Note: the PDK is modified. The flow below ran on IHP SG13G2 with a modified .lib file, in which the cells' delays, pin capacitances and power were randomly rescaled. The results are therefore not those of the original IHP SG13G2. The other PDK files (.lef, .gds, wire RC) are unchanged.

**src/rtl/decoder_share_arbiter.sv**
```systemverilog
// Round-robin arbiter that time-shares one combinational 4-bit -> 14-bit display
// decoder between two requesters and latches each result into a per-channel display register.
module decoder_share_arbiter #(
  parameter int DEC_WAIT = 2
) (
  input  logic        clk,
  input  logic        reset_n,
  input  logic        req0,
  input  logic [3:0]  val0,
  input  logic        req1,
  input  logic [3:0]  val1,
  output logic [3:0]  dec_in,
  input  logic [13:0] dec_out,
  output logic [1:0]  grant,
  output logic        busy,
  output logic        done0,
  output logic        done1,
  output logic [13:0] disp0,
  output logic [13:0] disp1
);

  typedef enum logic [1:0] {
    IDLE,
    DRIVE,
    DONE
  } state_t;

  localparam logic [7:0] CNT_LAST = 8'(DEC_WAIT - 1);

  state_t     state;
  logic [7:0] cnt;
  logic       last_served;
  logic       active_ch;

  always_ff @(posedge clk or negedge reset_n) begin
    if (!reset_n) begin
      state       <= IDLE;
      cnt         <= '0;
      last_served <= 1'b1;
      active_ch   <= 1'b0;
      dec_in      <= '0;
      grant       <= 2'b00;
      busy        <= 1'b0;
      done0       <= 1'b0;
      done1       <= 1'b0;
      disp0       <= '0;
      disp1       <= '0;
    end else begin
      case (state)
        IDLE: begin
          if (req0 || req1) begin
            // ch0 wins when alone, or when both ask and ch1 was served last
            if (req0 && (!req1 || last_served)) begin
              active_ch <= 1'b0;
              grant     <= 2'b01;
              dec_in    <= val0;
            end else begin
              active_ch <= 1'b1;
              grant     <= 2'b10;
              dec_in    <= val1;
            end
            cnt   <= '0;
            busy  <= 1'b1;
            state <= DRIVE;
          end
        end

        DRIVE: begin
          cnt <= cnt + 8'd1;
          if (cnt == CNT_LAST) begin
            if (active_ch) begin
              disp1 <= dec_out;
              done1 <= 1'b1;
            end else begin
              disp0 <= dec_out;
              done0 <= 1'b1;
            end
            grant       <= 2'b00;
            last_served <= active_ch;
            state       <= DONE;
          end
        end

        DONE: begin
          // requests are deliberately not sampled here; they are taken next IDLE
          done0 <= 1'b0;
          done1 <= 1'b0;
          busy  <= 1'b0;
          state <= IDLE;
        end

        default: begin
          state <= IDLE;
        end
      endcase
    end
  end

endmodule

```
**config.mk**
```make
export PLATFORM = ihp-sg13g2
export DESIGN_NAME = decoder_share_arbiter
export DESIGN_NICKNAME = d
export VERILOG_FILES = /design/src/rtl/decoder_share_arbiter.sv
export SDC_FILE = /design/constraint.sdc
export NUM_CORES = 1
export LEC_CHECK = 0
export ABC_AREA = 0
export BUFFER_PORTS_ARGS = -buffer_cell sg13g2_buf_4
export CORE_MARGIN = 20
export CORE_UTILIZATION = 35
export CTS_BUF_LIST = sg13g2_buf_2 sg13g2_buf_4 sg13g2_buf_8
export CTS_CLUSTER_SIZE = 7
export DETAILED_ROUTE_END_ITERATION = 16
export LIB_FILES = /design/modified/sg13g2_stdcell_typ_1p20V_25C.lib
export PLACE_DENSITY = 0.66
export SYNTH_ARGS = -nofsm -noshare
export SYNTH_HDL_FRONTEND = slang
export SYNTH_SLANG_ARGS = --single-unit
```
**constraint.sdc**
```tcl
create_clock -name clk -period 1.4 [get_ports clk]
set_input_delay 0.28 -clock clk [delete_from_list [all_inputs] [get_ports clk]]
set_output_delay 0.28 -clock clk [all_outputs]
set_load 0.03 [all_outputs]
```
**ihp-sg13g2_excerpts/config.mk**
```make
# From ihp-sg13g2/config.mk (excerpt)
# The design's config.mk overrides what is set with ?=.
export DONT_USE_CELLS += \
sg13g2_lgcp_1 \
sg13g2_sighold \
sg13g2_slgcp_1 \
sg13g2_dfrbp_2
export CORE_MARGIN ?= 17.5
export PLACE_DENSITY ?= 0.65
export MIN_ROUTING_LAYER    ?= Metal2
export MAX_ROUTING_LAYER    ?= Metal5
```
**ihp-sg13g2_excerpts/tech.lef**
```lef
# From ihp-sg13g2/lef/sg13g2_tech.lef (excerpt)
LAYER Metal1
  TYPE ROUTING ;
  DIRECTION HORIZONTAL ;
  PITCH 0.42 ;
  WIDTH 0.16 ;
END Metal1
LAYER Metal2
  TYPE ROUTING ;
  DIRECTION VERTICAL ;
  PITCH 0.48 ;
  WIDTH 0.20 ;
END Metal2
LAYER Metal3
  TYPE ROUTING ;
  DIRECTION HORIZONTAL ;
  PITCH 0.42 ;
  WIDTH 0.20 ;
END Metal3
LAYER Metal4
  TYPE ROUTING ;
  DIRECTION VERTICAL ;
  PITCH 0.48 ;
  WIDTH 0.20 ;
END Metal4
LAYER Metal5
  TYPE ROUTING ;
  DIRECTION HORIZONTAL ;
  PITCH 0.42 ;
  WIDTH 0.20 ;
END Metal5
# From ihp-sg13g2/lef/sg13g2_stdcell.lef (excerpt)
SITE CoreSite
  CLASS CORE ;
  SIZE 0.48 BY 3.78 ;
END CoreSite
```
**ihp-sg13g2_excerpts/setRC.tcl**
```tcl
# From ihp-sg13g2/setRC.tcl (excerpt)
# Resistance in kohm and capacitance in pF, per um of wire. Final timing uses extracted values instead.
set_layer_rc -layer Metal2 -resistance 2.53519E-03 -capacitance 1.69121E-04
set_layer_rc -layer Metal3 -resistance 1.54329E-03 -capacitance 1.82832E-04
set_layer_rc -layer Metal4 -resistance 6.31424E-04 -capacitance 1.66454E-04
set_layer_rc -layer Metal5 -resistance 6.84051E-04 -capacitance 8.57431E-05
set_wire_rc -signal -resistance 2.07259E-03 -capacitance 1.73072E-04
set_wire_rc -clock -resistance 2.48603E-03 -capacitance 1.44812E-04
```
**ihp-sg13g2_excerpts/modified/cells.lib**
```liberty
/* modified .lib (not the original values) */
/* Excerpt of the modified library that the flow read. It holds, for a selection of cell families,
   the type with the most total area after synthesis (run 1). It also covers part of the worst setup
   path after synthesis (run 1). Some of that path's arcs have their delay table, with only the
   index points near the path's slews and loads. Where several tables fit an arc's edges, the
   slowest sets its delay; tables that set no delay on this path are left out. The other tables are
   samples, cut to their first index points. Everything else is left out. */
/* /design/modified/sg13g2_stdcell_typ_1p20V_25C.lib (modified) */
library (sg13g2_stdcell_typ_1p20V_25C) {
  delay_model : table_lookup;
  capacitive_load_unit (1,pf);
  leakage_power_unit : "1pW";
  time_unit : "1ns";
  voltage_unit : "1V";
  input_threshold_pct_fall : 50;
  input_threshold_pct_rise : 50;
  nom_voltage : 1.2;
  output_threshold_pct_fall : 50;
  output_threshold_pct_rise : 50;
  slew_lower_threshold_pct_fall : 20;
  slew_lower_threshold_pct_rise : 20;
  slew_upper_threshold_pct_fall : 80;
  slew_upper_threshold_pct_rise : 80;
  power_lut_template (POWER_7x7ds1) {
    variable_1 : input_transition_time;
    variable_2 : total_output_net_capacitance;
  }
  lu_table_template (TIMING_DELAY_7x7ds1) {
    variable_1 : input_net_transition;
    variable_2 : total_output_net_capacitance;
  }
  power_lut_template (passive_POWER_7x1ds1) {
    variable_1 : input_transition_time;
  }
  cell (sg13g2_a21oi_1) {
    area : 9.072;
    cell_leakage_power : 64.1071;
    pin (Y) {
      direction : "output";
      function : "!((A1*A2)+B1)";
      max_capacitance : 0.3;
      timing () {
        related_pin : "A1";
        timing_sense : negative_unate;
        timing_type : combinational;
        cell_rise (TIMING_DELAY_7x7ds1) {
          index_1 ("0.0186, 0.0966, 0.174");
          index_2 ("0.001, 0.0234, 0.039");
          values ( \
            "0.0576995, 0.219805, 0.330545", \
            "0.0893568, 0.259729, 0.370991", \
            "0.106686, 0.293296, 0.405974" \
          );
        }
      }
    }
    pin (A1) {
      direction : "input";
      capacitance : 0.00331531;
    }
    pin (A2) {
      direction : "input";
      capacitance : 0.00335444;
    }
    pin (B1) {
      direction : "input";
      capacitance : 0.00316612;
    }
  }
  cell (sg13g2_and2_1) {
    area : 9.072;
    cell_leakage_power : 78.4377;
    pin (X) {
      direction : "output";
      function : "(A*B)";
      max_capacitance : 0.3;
      timing () {
        related_pin : "A";
        timing_sense : positive_unate;
        timing_type : combinational;
        cell_rise (TIMING_DELAY_7x7ds1) {
          index_1 ("0.0186, 0.0966, 0.174");
          index_2 ("0.001, 0.0234, 0.039");
          values ( \
            "0.0775681, 0.158046, 0.209178", \
            "0.11523, 0.196847, 0.24789", \
            "0.139945, 0.222528, 0.273836" \
          );
        }
      }
    }
    pin (A) {
      direction : "input";
      capacitance : 0.0019832;
    }
    pin (B) {
      direction : "input";
      capacitance : 0.00197817;
    }
  }
  cell (sg13g2_buf_8) {
    area : 23.5872;
    cell_leakage_power : 380.98;
    pin (X) {
      direction : "output";
      function : "A";
      max_capacitance : 2.4;
      timing () {
        related_pin : "A";
        timing_sense : positive_unate;
        timing_type : combinational;
        cell_rise (TIMING_DELAY_7x7ds1) {
          index_1 ("0.0966, 0.174");
          index_2 ("0.001, 0.1872, 0.312");
          values ( \
            "0.105857, 0.189495, 0.238897", \
            "0.133652, 0.219509, 0.268804" \
          );
        }
      }
    }
    pin (A) {
      direction : "input";
      capacitance : 0.00719526;
    }
  }
  cell (sg13g2_dfrbpq_1) {
    area : 48.9888;
    cell_leakage_power : 209.312;
    pin (Q) {
      direction : "output";
      function : "IQ";
      max_capacitance : 0.3;
      timing () {
        related_pin : "CLK";
        timing_sense : non_unate;
        timing_type : rising_edge;
        cell_fall (TIMING_DELAY_7x7ds1) {
          index_1 ("0.0186, 0.0966");
          index_2 ("0.001, 0.0234");
          values ( \
            "0.149656, 0.202844", \
            "0.186137, 0.239447" \
          );
        }
      }
    }
    pin (CLK) {
      direction : "input";
      capacitance : 0.00246502;
      internal_power () {
        rise_power (passive_POWER_7x1ds1) {
          index_1 ("0.0186, 0.0966");
          values ( \
            "0.0138085, 0.0133256" \
          );
        }
      }
    }
    pin (D) {
      direction : "input";
      capacitance : 0.00126346;
    }
    pin (RESET_B) {
      direction : "input";
      capacitance : 0.00452713;
    }
    ff (IQ,IQN) {
      clear : "RESET_B'";
      clocked_on : "CLK";
      next_state : "D";
    }
  }
  cell (sg13g2_inv_1) {
    area : 5.4432;
    cell_leakage_power : 37.8019;
    pin (Y) {
      direction : "output";
      function : "!(A)";
      max_capacitance : 0.3;
      timing () {
        related_pin : "A";
        timing_sense : negative_unate;
        timing_type : combinational;
        cell_rise (TIMING_DELAY_7x7ds1) {
          index_1 ("0.0186, 0.0966");
          index_2 ("0.001, 0.0234");
          values ( \
            "0.0220042, 0.0908397", \
            "0.0426217, 0.136296" \
          );
        }
      }
    }
    pin (A) {
      direction : "input";
      capacitance : 0.00255203;
    }
  }
  cell (sg13g2_mux2_1) {
    area : 18.144;
    cell_leakage_power : 135.486;
    pin (X) {
      direction : "output";
      function : "(!S*A0)+(S*A1)";
      max_capacitance : 0.3;
      timing () {
        related_pin : "S";
        timing_sense : negative_unate;
        timing_type : combinational;
        when : "(A0 * !A1)";
        cell_fall (TIMING_DELAY_7x7ds1) {
          index_1 ("0.0186, 0.0966, 0.174");
          index_2 ("0.001, 0.0234");
          values ( \
            "0.101183, 0.149419", \
            "0.125554, 0.173738", \
            "0.141084, 0.189182" \
          );
        }
      }
      internal_power () {
        related_pin : "S";
        rise_power (POWER_7x7ds1) {
          index_1 ("0.0186, 0.0966");
          index_2 ("0.001, 0.0234");
          values ( \
            "0.00907677, 0.00945737", \
            "0.00898543, 0.00934673" \
          );
        }
      }
    }
    pin (A0) {
      direction : "input";
      capacitance : 0.00211322;
    }
    pin (A1) {
      direction : "input";
      capacitance : 0.0021923;
    }
    pin (S) {
      direction : "input";
      capacitance : 0.00383824;
    }
  }
  cell (sg13g2_nand3_1) {
    area : 9.072;
    cell_leakage_power : 43.5924;
    pin (Y) {
      direction : "output";
      function : "!(A*B*C)";
      max_capacitance : 0.3;
      timing () {
        related_pin : "A";
        timing_sense : negative_unate;
        timing_type : combinational;
        cell_rise (TIMING_DELAY_7x7ds1) {
          index_1 ("0.0186, 0.0966, 0.174");
          index_2 ("0.001, 0.0234, 0.039");
          values ( \
            "0.0251062, 0.0875995, 0.129973", \
            "0.0483083, 0.129721, 0.173457", \
            "0.0598216, 0.163193, 0.211969" \
          );
        }
      }
    }
    pin (A) {
      direction : "input";
      capacitance : 0.00313895;
    }
    pin (B) {
      direction : "input";
      capacitance : 0.00328034;
    }
    pin (C) {
      direction : "input";
      capacitance : 0.0032473;
    }
  }
  cell (sg13g2_nor2_1) {
    area : 7.2576;
    cell_leakage_power : 48.0956;
    pin (Y) {
      direction : "output";
      function : "!(A+B)";
      max_capacitance : 0.3;
    }
    pin (A) {
      direction : "input";
      capacitance : 0.00261498;
    }
    pin (B) {
      direction : "input";
      capacitance : 0.00251039;
    }
  }
  cell (sg13g2_nor3_2) {
    area : 16.3296;
    pin (Y) {
      direction : "output";
      function : "!(A+B+C)";
      max_capacitance : 0.6;
      timing () {
        related_pin : "B";
        timing_sense : negative_unate;
        timing_type : combinational;
        cell_rise (TIMING_DELAY_7x7ds1) {
          index_1 ("0.0186, 0.0966");
          index_2 ("0.001, 0.0468, 0.078");
          values ( \
            "0.0485231, 0.202046, 0.304984", \
            "0.0669327, 0.223866, 0.32721" \
          );
        }
      }
    }
    pin (A) {
      direction : "input";
      capacitance : 0.00495333;
    }
    pin (B) {
      direction : "input";
      capacitance : 0.00494655;
    }
    pin (C) {
      direction : "input";
      capacitance : 0.00479179;
    }
  }
  cell (sg13g2_o21ai_1) {
    area : 9.072;
    cell_leakage_power : 84.8488;
    pin (Y) {
      direction : "output";
      function : "!((A1+A2)*B1)";
      max_capacitance : 0.3;
      timing () {
        related_pin : "A1";
        timing_sense : negative_unate;
        timing_type : combinational;
        cell_rise (TIMING_DELAY_7x7ds1) {
          index_1 ("0.0186, 0.0966");
          index_2 ("0.001, 0.0234");
          values ( \
            "0.0648363, 0.216918", \
            "0.0924879, 0.248351" \
          );
        }
      }
      internal_power () {
        related_pin : "B1";
        rise_power (POWER_7x7ds1) {
          index_1 ("0.0186, 0.0966, 0.174");
          index_2 ("0.001, 0.0234");
          values ( \
            "0.00189875, 0.00247455", \
            "0.0017268, 0.00220992", \
            "0.00189305, 0.00204774" \
          );
        }
      }
    }
    pin (A1) {
      direction : "input";
      capacitance : 0.00343898;
    }
    pin (A2) {
      direction : "input";
      capacitance : 0.00340741;
    }
    pin (B1) {
      direction : "input";
      capacitance : 0.00327382;
    }
  }
  cell (sg13g2_or4_1) {
    area : 14.5152;
    cell_leakage_power : 64.5367;
    pin (X) {
      direction : "output";
      function : "(A+B+C+D)";
      max_capacitance : 0.3;
      timing () {
        related_pin : "A";
        timing_sense : positive_unate;
        timing_type : combinational;
        cell_fall (TIMING_DELAY_7x7ds1) {
          index_1 ("0.0186, 0.0966");
          index_2 ("0.001, 0.0234");
          values ( \
            "0.203094, 0.297888", \
            "0.231636, 0.326407" \
          );
        }
      }
      timing () {
        related_pin : "D";
        timing_sense : positive_unate;
        timing_type : combinational;
        cell_fall (TIMING_DELAY_7x7ds1) {
          index_1 ("0.0186, 0.0966");
          index_2 ("0.001, 0.0234");
          values ( \
            "0.153382, 0.247909", \
            "0.181568, 0.276481" \
          );
        }
      }
    }
    pin (A) {
      direction : "input";
      capacitance : 0.00274312;
    }
    pin (B) {
      direction : "input";
      capacitance : 0.00264698;
    }
    pin (C) {
      direction : "input";
      capacitance : 0.00261225;
    }
    pin (D) {
      direction : "input";
      capacitance : 0.00252523;
    }
  }
}
```
(results with the modified .lib)
; Use of the excerpt's cells after synthesis (run 1)
[synth_cell_usage]
columns = cell_type, n, area_um2
row1 = dfrbpq_1, 49, 2400.5
row2 = mux2_1, 41, 743.9
row3 = o21ai_1, 10, 90.7
row4 = nor2_1, 11, 79.8
row5 = nand3_1, 7, 63.5
row6 = inv_1, 7, 38.1
row7 = a21oi_1, 4, 36.3
row8 = or4_1, 2, 29.0
row9 = buf_8, 1, 23.6
row10 = and2_1, 2, 18.1
row11 = nor3_2, 1, 16.3
row12 = types not in the excerpt (12), 26, 263.0
row13 = all cells, 161, 3802.9

; Cell delays on the worst setup path before layout (run 1)
; Ideal clock, no wire load.
[synth_path_start]
path_kind = register -> register
launch_clk_at_ns = 0.0000
[synth_arcs]
columns = cell_type, pins, edges, input_slew_ns, fanout, load_pF, cell_delay_ns, t_out_ns
row1 = dfrbpq_1, CLK -> Q, rise -> fall, 0.0000, 5, 0.0143, 0.1725, 0.1725
row2 = or4_1, A -> X, fall -> fall, 0.0510, 2, 0.0070, 0.2404, 0.4129
row3 = or4_1, D -> X, fall -> fall, 0.0598, 5, 0.0174, 0.2376, 0.6505
row4 = nor3_2, B -> Y, fall -> rise, 0.0959, 5, 0.0228, 0.1415, 0.7920
row5 = buf_8, A -> X, rise -> rise, 0.1355, 10, 0.0387, 0.1370, 0.9290
row6 = mux2_1, S -> X, rise -> fall, 0.0425, 1, 0.0013, 0.1092, 1.0382
[synth_capture]
arrival_ns = 1.0382
t_required_ns = 1.2846
slack_ns = 0.2463

(results with the modified .lib)
==> results of run 1 <==
-- power groups by stage --
stage               clock, W  combinational, W  sequential, W
global route        0.000726          0.000207        0.00236
CTS                 0.000680          0.000199        0.00236
floorplan                  0         0.0000284        0.00242
detailed placement         0          0.000198        0.00239
finish              0.000666          0.000195        0.00236
global placement           0          0.000195        0.00239
-- area by class of cell --
class	count	area, um^2	share of cell area, %
inverters	7	38.10	0.7656
flip-flops and latches	49	2400	48.23
clock inverters	7	38.10	0.7656
multi-input cells	100	1305	26.21
clock buffers	9	130.6	2.625
repair buffers	84	1065	21.40
-- synth_stat cells (2+ instances only) --
library cell and instances:
nand2_1 5, a21o_1 2, nor2_1 11, nand3_1 7
and2_1 2, o21ai_1 10, nand2b_1 4, a22oi_1 3
dfrbpq_1 49, nor2b_1 3, inv_1 7, or4_1 2
a21oi_1 4, buf_1 3, mux2_1 41
-- cells by family after synthesis --
logic type / count (synthesis) / synth area share (%)
DFF: 49 / 63.12
muxes: 41 / 19.56
and+or+nand+nor: 40 / 9.876
AOI/OAI and AO/OA: 19 / 4.864
buffers and inverters: 12 / 2.576
-- through the flow --
stage / utilization [%] / total power (W) / cell area, um^2 / setup WS, ps
5_1_grt: 48.84 / 0.003290 / 4977 / 68.93
3_5_place_dp: 46.97 / 0.002587 / 4786 / 122.4
6_report: 48.84 / 0.003218 / 4977 / 181.6
3_3_place_gp: 46.97 / 0.002585 / 4786 / 185.2
4_1_cts: 48.63 / 0.003235 / 4955 / 97.23
2_1_floorplan: - / 0.002445 / 3803 / 246.3
-- registers in the layout (all words and copies together), names as in the netlist --
signal	count
done0	1
done1	1
dec_in	4
disp1	14
busy	1
disp0	14
active_ch	1
grant	2
cnt	8
state	2
last_served	1
-- worst reg2reg max path: stages, from the launching register on --
cell      delay (ps)
dfrbpq_1         210
or4_1            260
or4_1            200
nor3_2            70
buf_1            220
mux2_1           150
-- per-layer routing --
metal,track usage (%),share of wire (%)
Metal2,11.09,48
Metal3,8.954,51
Metal4,0,0.79
Metal5,0,0
-- worst paths after layout --
path                            startpoint   endpoint  cells past startpoint
worst max-delay path                cnt[3]   disp0[6]                      5
worst min-delay path            dec_out[9]   disp0[9]                      2
worst max register to register      cnt[3]   disp0[6]                      5
worst min register to register   disp0[12]  disp0[12]                      1
max in group asynchronous          reset_n     cnt[3]                      3
min in group asynchronous          reset_n     cnt[2]                      1
==> results by stage, run 1 <==
Timing:
- Setup repair after global routing left no endpoint under its margin.
- The sum of negative setup slack is 0 ps.
- The final-report hold violation count is 0.
- The relative max-transition margin is 87.46%.
- The final number of max-transition violations was 0.
- The clock period could shrink to 1218 ps.
- Dividing the final minimum period by the clock period gives 87.03%.
- The number of max-fanout violations in the final report was 0.
- Across the routed clock network, the largest skew measured is 5.170 ps.
- The number of endpoints failing setup at the final stage is 0.
- The upper clock frequency limit is 0.8207 GHz.
- At the pin with the least slew margin, the transition time is 314.5 ps.
- Final hold analysis gives a worst-case slack of 185.3 ps.

Floorplanning:
- Once the floorplan was initialized, standard cells occupied 37.32% of the core.
- The floorplan die width is 144.2 um.
- The number of well-tap cells placed is 0.
- Row generation in the floorplan step produced 26 rows.
- The die covers 20810 um^2.
- The die extent in y is 144.2 um.
- The top-level I/O count is 63.
- The core region is 10190 um^2.

Pwr:
- The internal power of the cells totals 0.002848 W.
- The clock network is responsible for 20.7% of the overall power.
- For this design the ratio of total power to cell area is 646.6 nW/um^2.
- The share of total power consumed by net switching is 11.49%.
- The analysis attributes to cell leakage a power of 179.1 nW.
- The worst-case IR drop observed on VDD is 4.934 mV.
- The power share of the combinational group is 6.1%.
- The switching power summed over all nets is 0.0003698 W.
- The register share of total power is 73.2%.

Critical path:
- Along the worst path, the maximum fanout reaches 8.
- The critical path is of the reg2reg type.
- The most numerous cell type found on the critical path is or4_1.
- Together, buffers and inverters on the worst path number 1.
- The worst setup path is captured at a flop.
- STA puts the critical path data arrival time at 1370 ps.
- The category of the worst setup path launch point is a flop.
- The required time at the endpoint of the critical path is 1550 ps.
- The signal on the critical path passes through or4_1, or4_1, nor3_2, buf_1, mux2_1.
- The critical-path cell with the highest stage delay is or4_1.
- For this run, the slowest stage of the critical path takes 260 ps.
- The register-to-register setup slack is 180 ps.
- The kind of cell with the highest combined delay along the critical path is simple AND/OR/NAND/NOR gates.

Route:
- The total iterations of the first detailed-routing run is 4.
- The routed wire length is 7235 um.
- The violation count after the first detailed-route iteration is 46.
- After detailed routing, the Metal3 layer carries 3675 um of wire.
- Wire segments on Metal4 add up to 57 um in the final route.
- The via density per instance is 5.711.
- Dividing the detail-routed wire length by the instance count gives 28.26 um.
- The routed layout has 1462 vias.
- The routed length on Metal2 is 3502 um.
- The number of routed nets with antenna violations is 0.
- The DRC violation count after routing is 0.

CTS:
- The clock insertion delay at the later pin of the skew report is 260 ps.
- The number of gates resized after CTS was 0.
- Post-CTS timing repair inserted 0 buffers for setup.
- The depth of the CTS H-tree is 3.
- The tree is rooted in a buf_4.
- The number of buffers on the longest clock path is 2.
- TritonCTS built the clock tree.
- The number of clock buffers added by TritonCTS is 9.
- After clock tree synthesis, the clock-pin slew on the worst setup and hold paths is 50 ps.
- The count of hold-fix buffers inserted at cts is 0.
- Counting every sink on the clock net gives 49.

Layout:
- From synthesis to final layout, the design area changed by 30.87%.
- The post-route non-filler standard cell count is 256.
- The number of fill cells is 567.
- The final layout contains 277 nets.
- The most common cell after layout, fill and taps aside is buf_4.
- The share of layout cells above drive strength 1 is 29.69%.
- The number of antenna repair diodes is 0.
- The top cell types in the final layout, fill and taps aside, are 71 x buf_4, 49 x dfrbpq_1, 41 x mux2_1, 19 x buf_1, 14 x inv_1.

Placed design:
- Once detailed placement completed, the half-perimeter wirelength came to 5811 um.
- The global placement routability congestion is 0.5689.
- The count of buffers from port buffering is 62.
- The number of placed cells counting well taps is 237.

Logic synthesis:
- The biggest area consumer among synthesized cells is dfrbpq_1.
- The cell area after synthesis is 3803 um^2.
- Summing the sequential cell areas from Yosys gives 63.12% of the chip area.
- The fraction of post-synthesis cell area in the top cell type by area is 63.12%.
- The number of different library cells used by synthesis comes to 23.
- The number of nets produced by synthesis is 187.
- For this run, the number of Yosys warnings is 1.
- Synthesis inferred 49 register bits.
- The instance count of the mapped netlist is 161.
- After synthesis, the cell types taking the most area are dfrbpq_1 63%, mux2_1 20%, o21ai_1 2.4%.
- The per-instance average area after synthesis is 23.62 um^2.
- In the synthesized netlist the dominant register cell turns out to be dfrbpq_1.

Min path:
- The min-delay analysis places its worst path in the category in2reg.

Status:
- The flow ran to the end, and the final reports show no timing, DRC or antenna violations.

GRT:
- The overall overflow remaining after global route is 0.
- The maximum number of pins on one net before global-route repair is 9.
- The number of global-route vias before repair is 1595.
- Global routing used 4.960% of the available tracks across all layers.
- The global-route wire length before repair is 11250 um.
- The number of antenna violations at the first check in global routing is 0.

Flow run:
- The number of max-cap violations is 0.
Power figures use the tool's default switching activity.
==> run 2, diff against run 1 <==
--- a/config.mk
+++ b/config.mk
@@ -14,6 +14,7 @@
 export DETAILED_ROUTE_END_ITERATION = 16
 export LIB_FILES = /design/modified/sg13g2_stdcell_typ_1p20V_25C.lib
 export PLACE_DENSITY = 0.66
+export RECOVER_POWER = 100
 export SYNTH_ARGS = -nofsm -noshare
 export SYNTH_HDL_FRONTEND = slang
 export SYNTH_SLANG_ARGS = --single-unit
(results with the modified .lib)
==> run 2 against run 1 <==
Net effect:
- core utilization shrank 2.8 points
- sequential power is essentially flat
- via count shrank 0.27%
- global-route usage is the same
- die area is the same
- worst setup slack lost 22 ps
- register-to-register slack lost 20 ps
- critical path type unchanged
==> results by stage, run 2 (synthesis results as in run 1) <==
Status:
- The run finished with clean final reports.

GRT:
- The global-route wire length before repair is 11250 um (unchanged).
- The maximum number of pins on one net before global-route repair was 9 (unchanged).
- The global-route track usage on Metal3 is 8.954% (unchanged).
- The overall overflow remaining after global route is 0 (unchanged).
- The number of global-route vias before repair is 1595 (unchanged).
- The number of antenna violations at the first check in global routing is 0 (unchanged).
- The Metal4 demand-to-capacity share in global routing was 0% (unchanged).
- The layer with the highest usage is Metal2.
- The global-route track usage on Metal2 is 11.09% (unchanged).
- The combined global-route utilization of all metal layers is 4.960% (unchanged).

Pwr:
- The share of total power consumed by net switching came to 11.53% (+0.035 points).
- The peak supply drop was 5.404 mV (+9.5%).
- The power share of the combinational group is 5.1% (-1.0 points).
- The switching power summed over all nets was 0.0003670 W (-0.77%).
- The register share of total power is 74.0% (+0.8 points).
- The total power per unit cell area is 678.8 nW/um^2 (+5.0%).
- The total internal power was 0.002817 W (-1.1%).
- The share of power burned in the clock network was 20.9% (+0.2 points).
- The power after layout was 0.003184 W (-1.1%).
- The leakage power total is 182.2 nW (+1.7%).

Layout:
- The post-route non-filler standard cell count was 256 (unchanged).
- The largest registers in the layout are disp0 x14, disp1 x14, cnt x8.
- The library cells used most frequently in the layout, excluding fill and tap cells, are 59 x buf_1, 49 x dfrbpq_1, 41 x mux2_1, 33 x buf_4, 14 x inv_1.
- The final cell area excluding filler cells is 4690 um^2 (-5.8%).
- The number of antenna repair diodes is 0 (unchanged).
- The total number of nets in the final design is 277 (unchanged).
- The library cell used most frequently in the layout, excluding fill and tap cells, is buf_1.
- The share of layout cells above drive strength 1 is 13.67% (-16 points).
- The number of fill cells was 593 (+4.6%).
- The relative area change from synthesis to final layout is 23.33%.

Timing:
- The slew at the pin closest to its max-slew limit came to 321.2 ps (+6.662 ps).
- The number of endpoints failing setup at the final stage came to 0 (unchanged).
- Setup repair after global routing left no endpoint under its margin.
- The final number of max-transition violations came to 0 (unchanged).
- The final worst-path cycle share was 88.63% (+1.6 points).
- The final-report hold violation count is 0 (unchanged).
- The relative max-transition margin is 87.19% (-0.27 points).
- The upper clock frequency limit came to 0.8059 GHz (-1.8%).
- The sum of negative setup slack was 0 ps (unchanged).
- The number of max-fanout violations in the final report is 0 (unchanged).
- The final critical delay including setup and external delays was 1241 ps (+22.38 ps).
- The setup clock skew after layout is 5.752 ps (+0.5816 ps).

Critical path:
- The category of the worst setup path launch point is a flop.
- Walking the worst path, the cells encountered are or4_1, or4_1, nor3_1, buf_1, mux2_1.
- The largest fanout on the critical path is 8 (unchanged).
- The critical path arrival is 1390 ps (+20 ps).
- The setup path with the least slack is of type reg2reg.
- The slowest stage of the critical path belongs to the cell or4_1.
- The logic depth of the worst register-to-register path is 5 (unchanged).
- The type of destination of the critical path is a flop.
- The delay of the slowest cell on the worst path is 260 ps (about the same).
- On the critical path the largest part of the delay comes from simple AND/OR/NAND/NOR gates.
- The required time at the endpoint of the critical path is 1550 ps (about the same).
- The depth of the critical timing path with buffers and inverters included is 5 (unchanged).
- The critical path buffer and inverter count is 1 (unchanged).
- Counting stages on the worst path, the most repeated cell is or4_1.

Placed design:
- The count of buffers from port buffering is 62 (unchanged).
- The total half-perimeter wirelength after legalization and detailed placement is 5811 um (unchanged).
- The number of placed cells counting well taps was 237 (unchanged).
- The global placement routability congestion came to 0.5689 (unchanged).
- The total placed instance area came to 4786 um^2 (unchanged).

CTS:
- The count of hold-fix buffers inserted at cts came to 0 (unchanged).
- The depth of the CTS H-tree is 3 (unchanged).
- The number of buffers on the longest clock path is 2 (unchanged).
- The CTS tree is done.
- The total CTS buffers is 9 (unchanged).
- The clock transition at the register clock pins on the worst setup and hold paths after CTS came to 50 ps (about the same).
- The root buffer cell chosen for the clock tree is buf_4.
- The clock sink total was 49 (unchanged).
- The clock insertion delay at the later pin of the skew report is 260 ps (about the same).

Floorplanning:
- The floorplan die width is 144.2 um (unchanged).
- The number of well-tap cells placed came to 0 (unchanged).
- The area of the core is 10190 um^2 (unchanged).
- The die area is 20810 um^2 (unchanged).
- The effective utilization at floorplan was 37.32% (unchanged).
- The die extent in y is 144.2 um (unchanged).
- The number of placement rows is 26 (unchanged).
- The top-level I/O count is 63 (unchanged).

Route:
- The Metal4 wire length is 75 um (+32%).
- The violation count after the first detailed-route iteration is 34 (-26%).
- The DRC violation count after routing is 0 (unchanged).
- The number of routed nets with antenna violations is 0 (unchanged).
- The average detailed-routed wire length per instance is 28.16 um (-0.36%).
- The routed length on Metal2 was 3470 um (-0.91%).
- The sum of Metal3 wire segment lengths after detailed routing is 3663 um (-0.33%).
- The via density per instance came to 5.695 (-0.27%).
- The total iterations of the first detailed-routing run was 4 (unchanged).
- The overall via count from detail_route is 1458 (-0.27%).
- The routed wire length came to 7209 um (-0.36%).

Min path:
- The worst hold path depth is 2 (unchanged).
- The type of the tightest min-delay check is in2reg.

Flow run:
- The number of max-cap violations is 0 (unchanged).
run 2: cell count changes in the layout (fill, tap and decap cells not counted):
cell	before	now
buf_4	71	33
nor3_1	1	2
nor3_2	1	0
buf_2	3	1
buf_1	19	59
run 2: area by class of cell:
type                            count  area [um^2]  share of cell area, %
Clock buffer                        9        130.6                  2.785
Clock inverter                      7        38.10                 0.8124
Inverter                            7        38.10                 0.8124
Multi-Input combinational cell    100         1297                  27.66
Sequential cell                    49         2400                  51.18
Timing Repair Buffer               84        785.6                  16.75
run 2: repair_timing:
item,CTS,global route
setup endpoints to repair,0,1
resized for setup,0,0
endpoints found under the hold margin,0,0
setup buffers,0,3
run 2: metrics by stage:
step | util [%] | setup WS [ps] | hold WS [ps]
after floorplan | - | 246.3 | 268.2
after detailed placement | 46.97 | 122.4 | 269.9
final | 46.03 | 159.2 | 183.1
after CTS | 48.63 | 97.23 | 173.2
after global placement | 46.97 | 185.2 | 269.9
after global routing | 46.03 | 68.25 | 152.9
run 2: per-layer routing:
layer / share of wire, % / vias to the layer above
Metal1: - / 797
Metal2: 48 / 641
Metal3: 51 / 20
Metal4: 1.0 / 0
Metal5: 0 / -
run 2: final timing paths:
| check | from | endpoint | slack (ps) |
|---|---|---|---|
| worst min-delay path | dec_out[9] | disp0[9] | 180 |
| min in group asynchronous | reset_n | cnt[2] | 270 |
| worst max register to register | cnt[3] | disp0[6] | 160 |
| worst max-delay path | cnt[3] | disp0[6] | 160 |
| max in group asynchronous | reset_n | disp0[0] | 650 |
| worst min register to register | disp0[12] | disp0[12] | 280 |
run 2: power by group through the flow:
stage	registers (W)	logic [W]	clock network (W)
after floorplan	0.00242	0.0000284	0
final	0.00236	0.000164	0.000665
after CTS	0.00236	0.000199	0.000680
after global placement	0.00239	0.000195	0
after detailed placement	0.00239	0.000198	0
after global routing	0.00235	0.000176	0.000726
==> run 3, diff against run 2 <==
--- a/config.mk
+++ b/config.mk
@@ -8,12 +8,12 @@
 export ABC_AREA = 0
 export BUFFER_PORTS_ARGS = -buffer_cell sg13g2_buf_4
 export CORE_MARGIN = 20
-export CORE_UTILIZATION = 35
+export CORE_UTILIZATION = 53
 export CTS_BUF_LIST = sg13g2_buf_2 sg13g2_buf_4 sg13g2_buf_8
 export CTS_CLUSTER_SIZE = 7
 export DETAILED_ROUTE_END_ITERATION = 16
 export LIB_FILES = /design/modified/sg13g2_stdcell_typ_1p20V_25C.lib
-export PLACE_DENSITY = 0.66
+export PLACE_DENSITY = 0.9
 export RECOVER_POWER = 100
 export SYNTH_ARGS = -nofsm -noshare
 export SYNTH_HDL_FRONTEND = slang
(results with the modified .lib)
==> run 3 against run 2 <==
Net effect:
- sequential cell count unchanged
- worst hold slack improved by 3.9 ps
- final cell count shrank 2.0%
- critical path depth is the same
- register-to-register slack got worse by 20 ps
- sequential share of layout area rose by 0.42 points
- total power about the same
- maximum frequency is 1.5% lower
- via count up 2.1%
- clock skew about the same
- sequential power barely moved
- largest cell class unchanged
- first-iteration DRC count increased by 110%
==> results by stage, run 3 (synthesis results as in run 1) <==
Status:
- The flow ran to the end, and the final reports show no timing, DRC or antenna violations.

Critical path:
- The critical path buffer and inverter count is 1 (unchanged).
- Among all stages on the critical path, the largest delay is contributed by or4_1.
- The critical path goes through or4_1, nor4_2, nand3_1, buf_1, mux2_1.
- STA classifies the critical path startpoint as a flop.
- The type of destination of the critical path is a flop.
- The required time at the endpoint of the critical path came to 1550 ps (about the same).
- The worst setup path is of the reg2reg kind.
- The largest fanout on the critical path is 6 (-2).
- The delay of the slowest cell on the worst path came to 250 ps (about the same).
- Broken down by cell family, the worst path's largest delay share belongs to simple AND/OR/NAND/NOR gates.
- The critical path arrival is 1410 ps (+20 ps).
- The register-to-register setup slack is 140 ps (-20 ps).

CTS:
- The number of instances resized during post-cts repair is 0 (unchanged).
- The total CTS buffers is 9 (unchanged).
- The number of setup buffers added after CTS came to 0 (unchanged).
- The clock sink total is 49 (unchanged).
- The clock transition at the register clock pins on the worst setup and hold paths after CTS is 50 ps (about the same).
- The number of buffers on the longest clock path was 2 (unchanged).
- The clock root buffer is buf_4.
- The depth of the CTS H-tree is 3 (unchanged).
- The clock insertion delay at the later pin of the skew report was 260 ps (about the same).
- TritonCTS built the clock tree.
- The count of hold-fix buffers inserted at cts came to 0 (unchanged).

Floorplanning:
- The floorplan die width is 124.7 um (-14%).
- The area of the core came to 6706 um^2 (-34%).
- The number of placement rows is 21 (-19%).
- The effective utilization at floorplan is 56.71% (+19 points).
- The top-level I/O count is 63 (unchanged).
- The number of well-tap cells placed was 0 (unchanged).
- The die area is 15550 um^2 (-25%).
- The die extent in y is 124.7 um (-14%).

GRT:
- The number of antenna violations at the first check in global routing was 0 (unchanged).
- The number of global-route vias before repair is 1540 (-3.4%).
- The maximum number of pins on one net before global-route repair came to 9 (unchanged).
- The combined global-route utilization of all metal layers was 6.570% (+1.6 points).
- The overall overflow remaining after global route is 0 (unchanged).
- The global-route wire length before repair is 10970 um (-2.6%).

Timing:
- The relative max-transition margin is 88.26% (+1.1 points).
- The final worst-path cycle share is 89.96% (+1.3 points).
- The final critical delay including setup and external delays was 1259 ps (+18.67 ps).
- The number of endpoints failing setup at the final stage was 0 (unchanged).
- The slew at the pin closest to its max-slew limit is 294.4 ps (-26.78 ps).
- The setup clock skew after layout is 6.079 ps (+0.3277 ps).
- The number of max-fanout violations in the final report is 0 (unchanged).
- The worst-case hold slack is 187.0 ps (+3.941 ps).
- The upper clock frequency limit is 0.7940 GHz (-1.5%).
- The final number of max-transition violations is 0 (unchanged).
- The sum of negative setup slack is 0 ps (unchanged).
- The final-report hold violation count is 0 (unchanged).
- Setup repair after global routing left no endpoint under its margin.

Route:
- The number of routed nets with antenna violations is 0 (unchanged).
- The sum of Metal3 wire segment lengths after detailed routing is 3336 um (-8.9%).
- The Metal4 wire length was 123 um (+64%).
- The DRC violation count after routing is 0 (unchanged).
- The total iterations of the first detailed-routing run is 4 (unchanged).
- The overall via count from detail_route is 1488 (+2.1%).
- The routed length on Metal2 is 3800 um (+9.5%).
- The violation count after the first detailed-route iteration is 73 (+110%).
- Signal routing reaches up to Metal5.
- The routed wire length is 7268 um (+0.82%).
- The average detailed-routed wire length per instance is 28.96 um (+2.8%).
- The via density per instance was 5.928 (+4.1%).

Layout:
- The share of layout cells above drive strength 1 is 13.55% (-0.13 points).
- The total number of nets in the final design is 272 (-1.8%).
- The largest registers in the layout are disp0 x14, disp1 x14, cnt x8.
- The number of antenna repair diodes is 0 (unchanged).
- The post-route non-filler standard cell count is 251 (-2.0%).
- The library cell used most frequently in the layout, excluding fill and tap cells, is buf_1.
- The relative area change from synthesis to final layout is 22.33%.
- The top cell types in the final layout, fill and taps aside, are 55 x buf_1, 49 x dfrbpq_1, 41 x mux2_1, 33 x buf_4, 14 x inv_1.

Pwr:
- The total internal power is 0.002816 W (about the same).
- The peak supply drop is 2.508 mV (-54%).
- The power share of the combinational group was 5.1% (about the same).
- The leakage power total came to 77.00 nW (-58%).
- The share of power burned in the clock network is 20.8% (about the same).
- The total power per unit cell area is 684.1 nW/um^2 (+0.78%).
- The share of total power consumed by net switching is 11.51% (-0.014 points).
- The register share of total power came to 74.0% (about the same).
- The switching power summed over all nets came to 0.0003664 W (-0.16%).

Placed design:
- The count of buffers from port buffering is 62 (unchanged).
- The total half-perimeter wirelength after legalization and detailed placement is 5932 um (+2.1%).
- The global placement routability congestion is 0.5814 (+2.2%).
- The number of placed cells counting well taps is 235 (-0.84%).

Flow run:
- The number of max-cap violations is 0 (unchanged).

Min path:
- The worst hold path belongs to the class in2reg.
==> run 3: cell count changes in the layout (fill, tap and decap cells not counted) <==
cell	delta
buf_1	-4
buf_2	-1
==> run 3: per-layer routing <==
metal	track usage, %	up-vias
Metal3	10.65	23
Metal1	-	783
Metal4	0	2
Metal5	0	-
Metal2	16.32	680
==> run 3: final cells by class <==
cell class | instances | area (um^2)
clock buffer | 9 | 130.6
timing repair buffer | 79 | 747.5
inverter | 7 | 38.10
sequential | 49 | 2400
clock inverter | 7 | 38.10
fill | 323 | 2054
multi-input combinational | 100 | 1297
==> run 3: worst paths after layout <==
check	start	to	cells after the start
max in group asynchronous	reset_n	disp1[1]	3
worst max register to register	cnt[3]	disp1[11]	5
worst max-delay path	cnt[3]	disp1[11]	5
worst min register to register	disp0[11]	disp0[11]	1
worst min-delay path	dec_out[10]	disp1[10]	2
min in group asynchronous	reset_n	disp1[10]	1
==> run 3: metrics by stage <==
stage / setup slack [ps] / cell area, um^2 / power [W] / util, %
floorplan: 246.3 / 3803 / 0.002445 / -
global placement: 242.8 / 4768 / 0.002582 / 71.10
detailed placement: 173.9 / 4768 / 0.002587 / 71.10
CTS: 146.8 / 4937 / 0.003233 / 73.62
global route: 55.72 / 4652 / 0.003259 / 69.37
finish: 140.6 / 4652 / 0.003183 / 69.37
==> run 3: worst reg2reg max path: cells and delay by family (launching register included) <==
family	cells	stage delay [ps]
buffers and inverters	1	200
muxes	1	110
and+or+nand+nor	3	620
DFF	1	210
==> run 3: power groups by stage <==
| stage | Sequential, W | Combinational, W | Clock, W |
|---|---|---|---|
| 2_1_floorplan | 0.00242 | 0.0000284 | 0 |
| 3_3_place_gp | 0.00239 | 0.000193 | 0 |
| 3_5_place_dp | 0.00239 | 0.000197 | 0 |
| 4_1_cts | 0.00236 | 0.000197 | 0.000678 |
| 5_1_grt | 0.00236 | 0.000173 | 0.000731 |
| 6_report | 0.00236 | 0.000163 | 0.000663 |
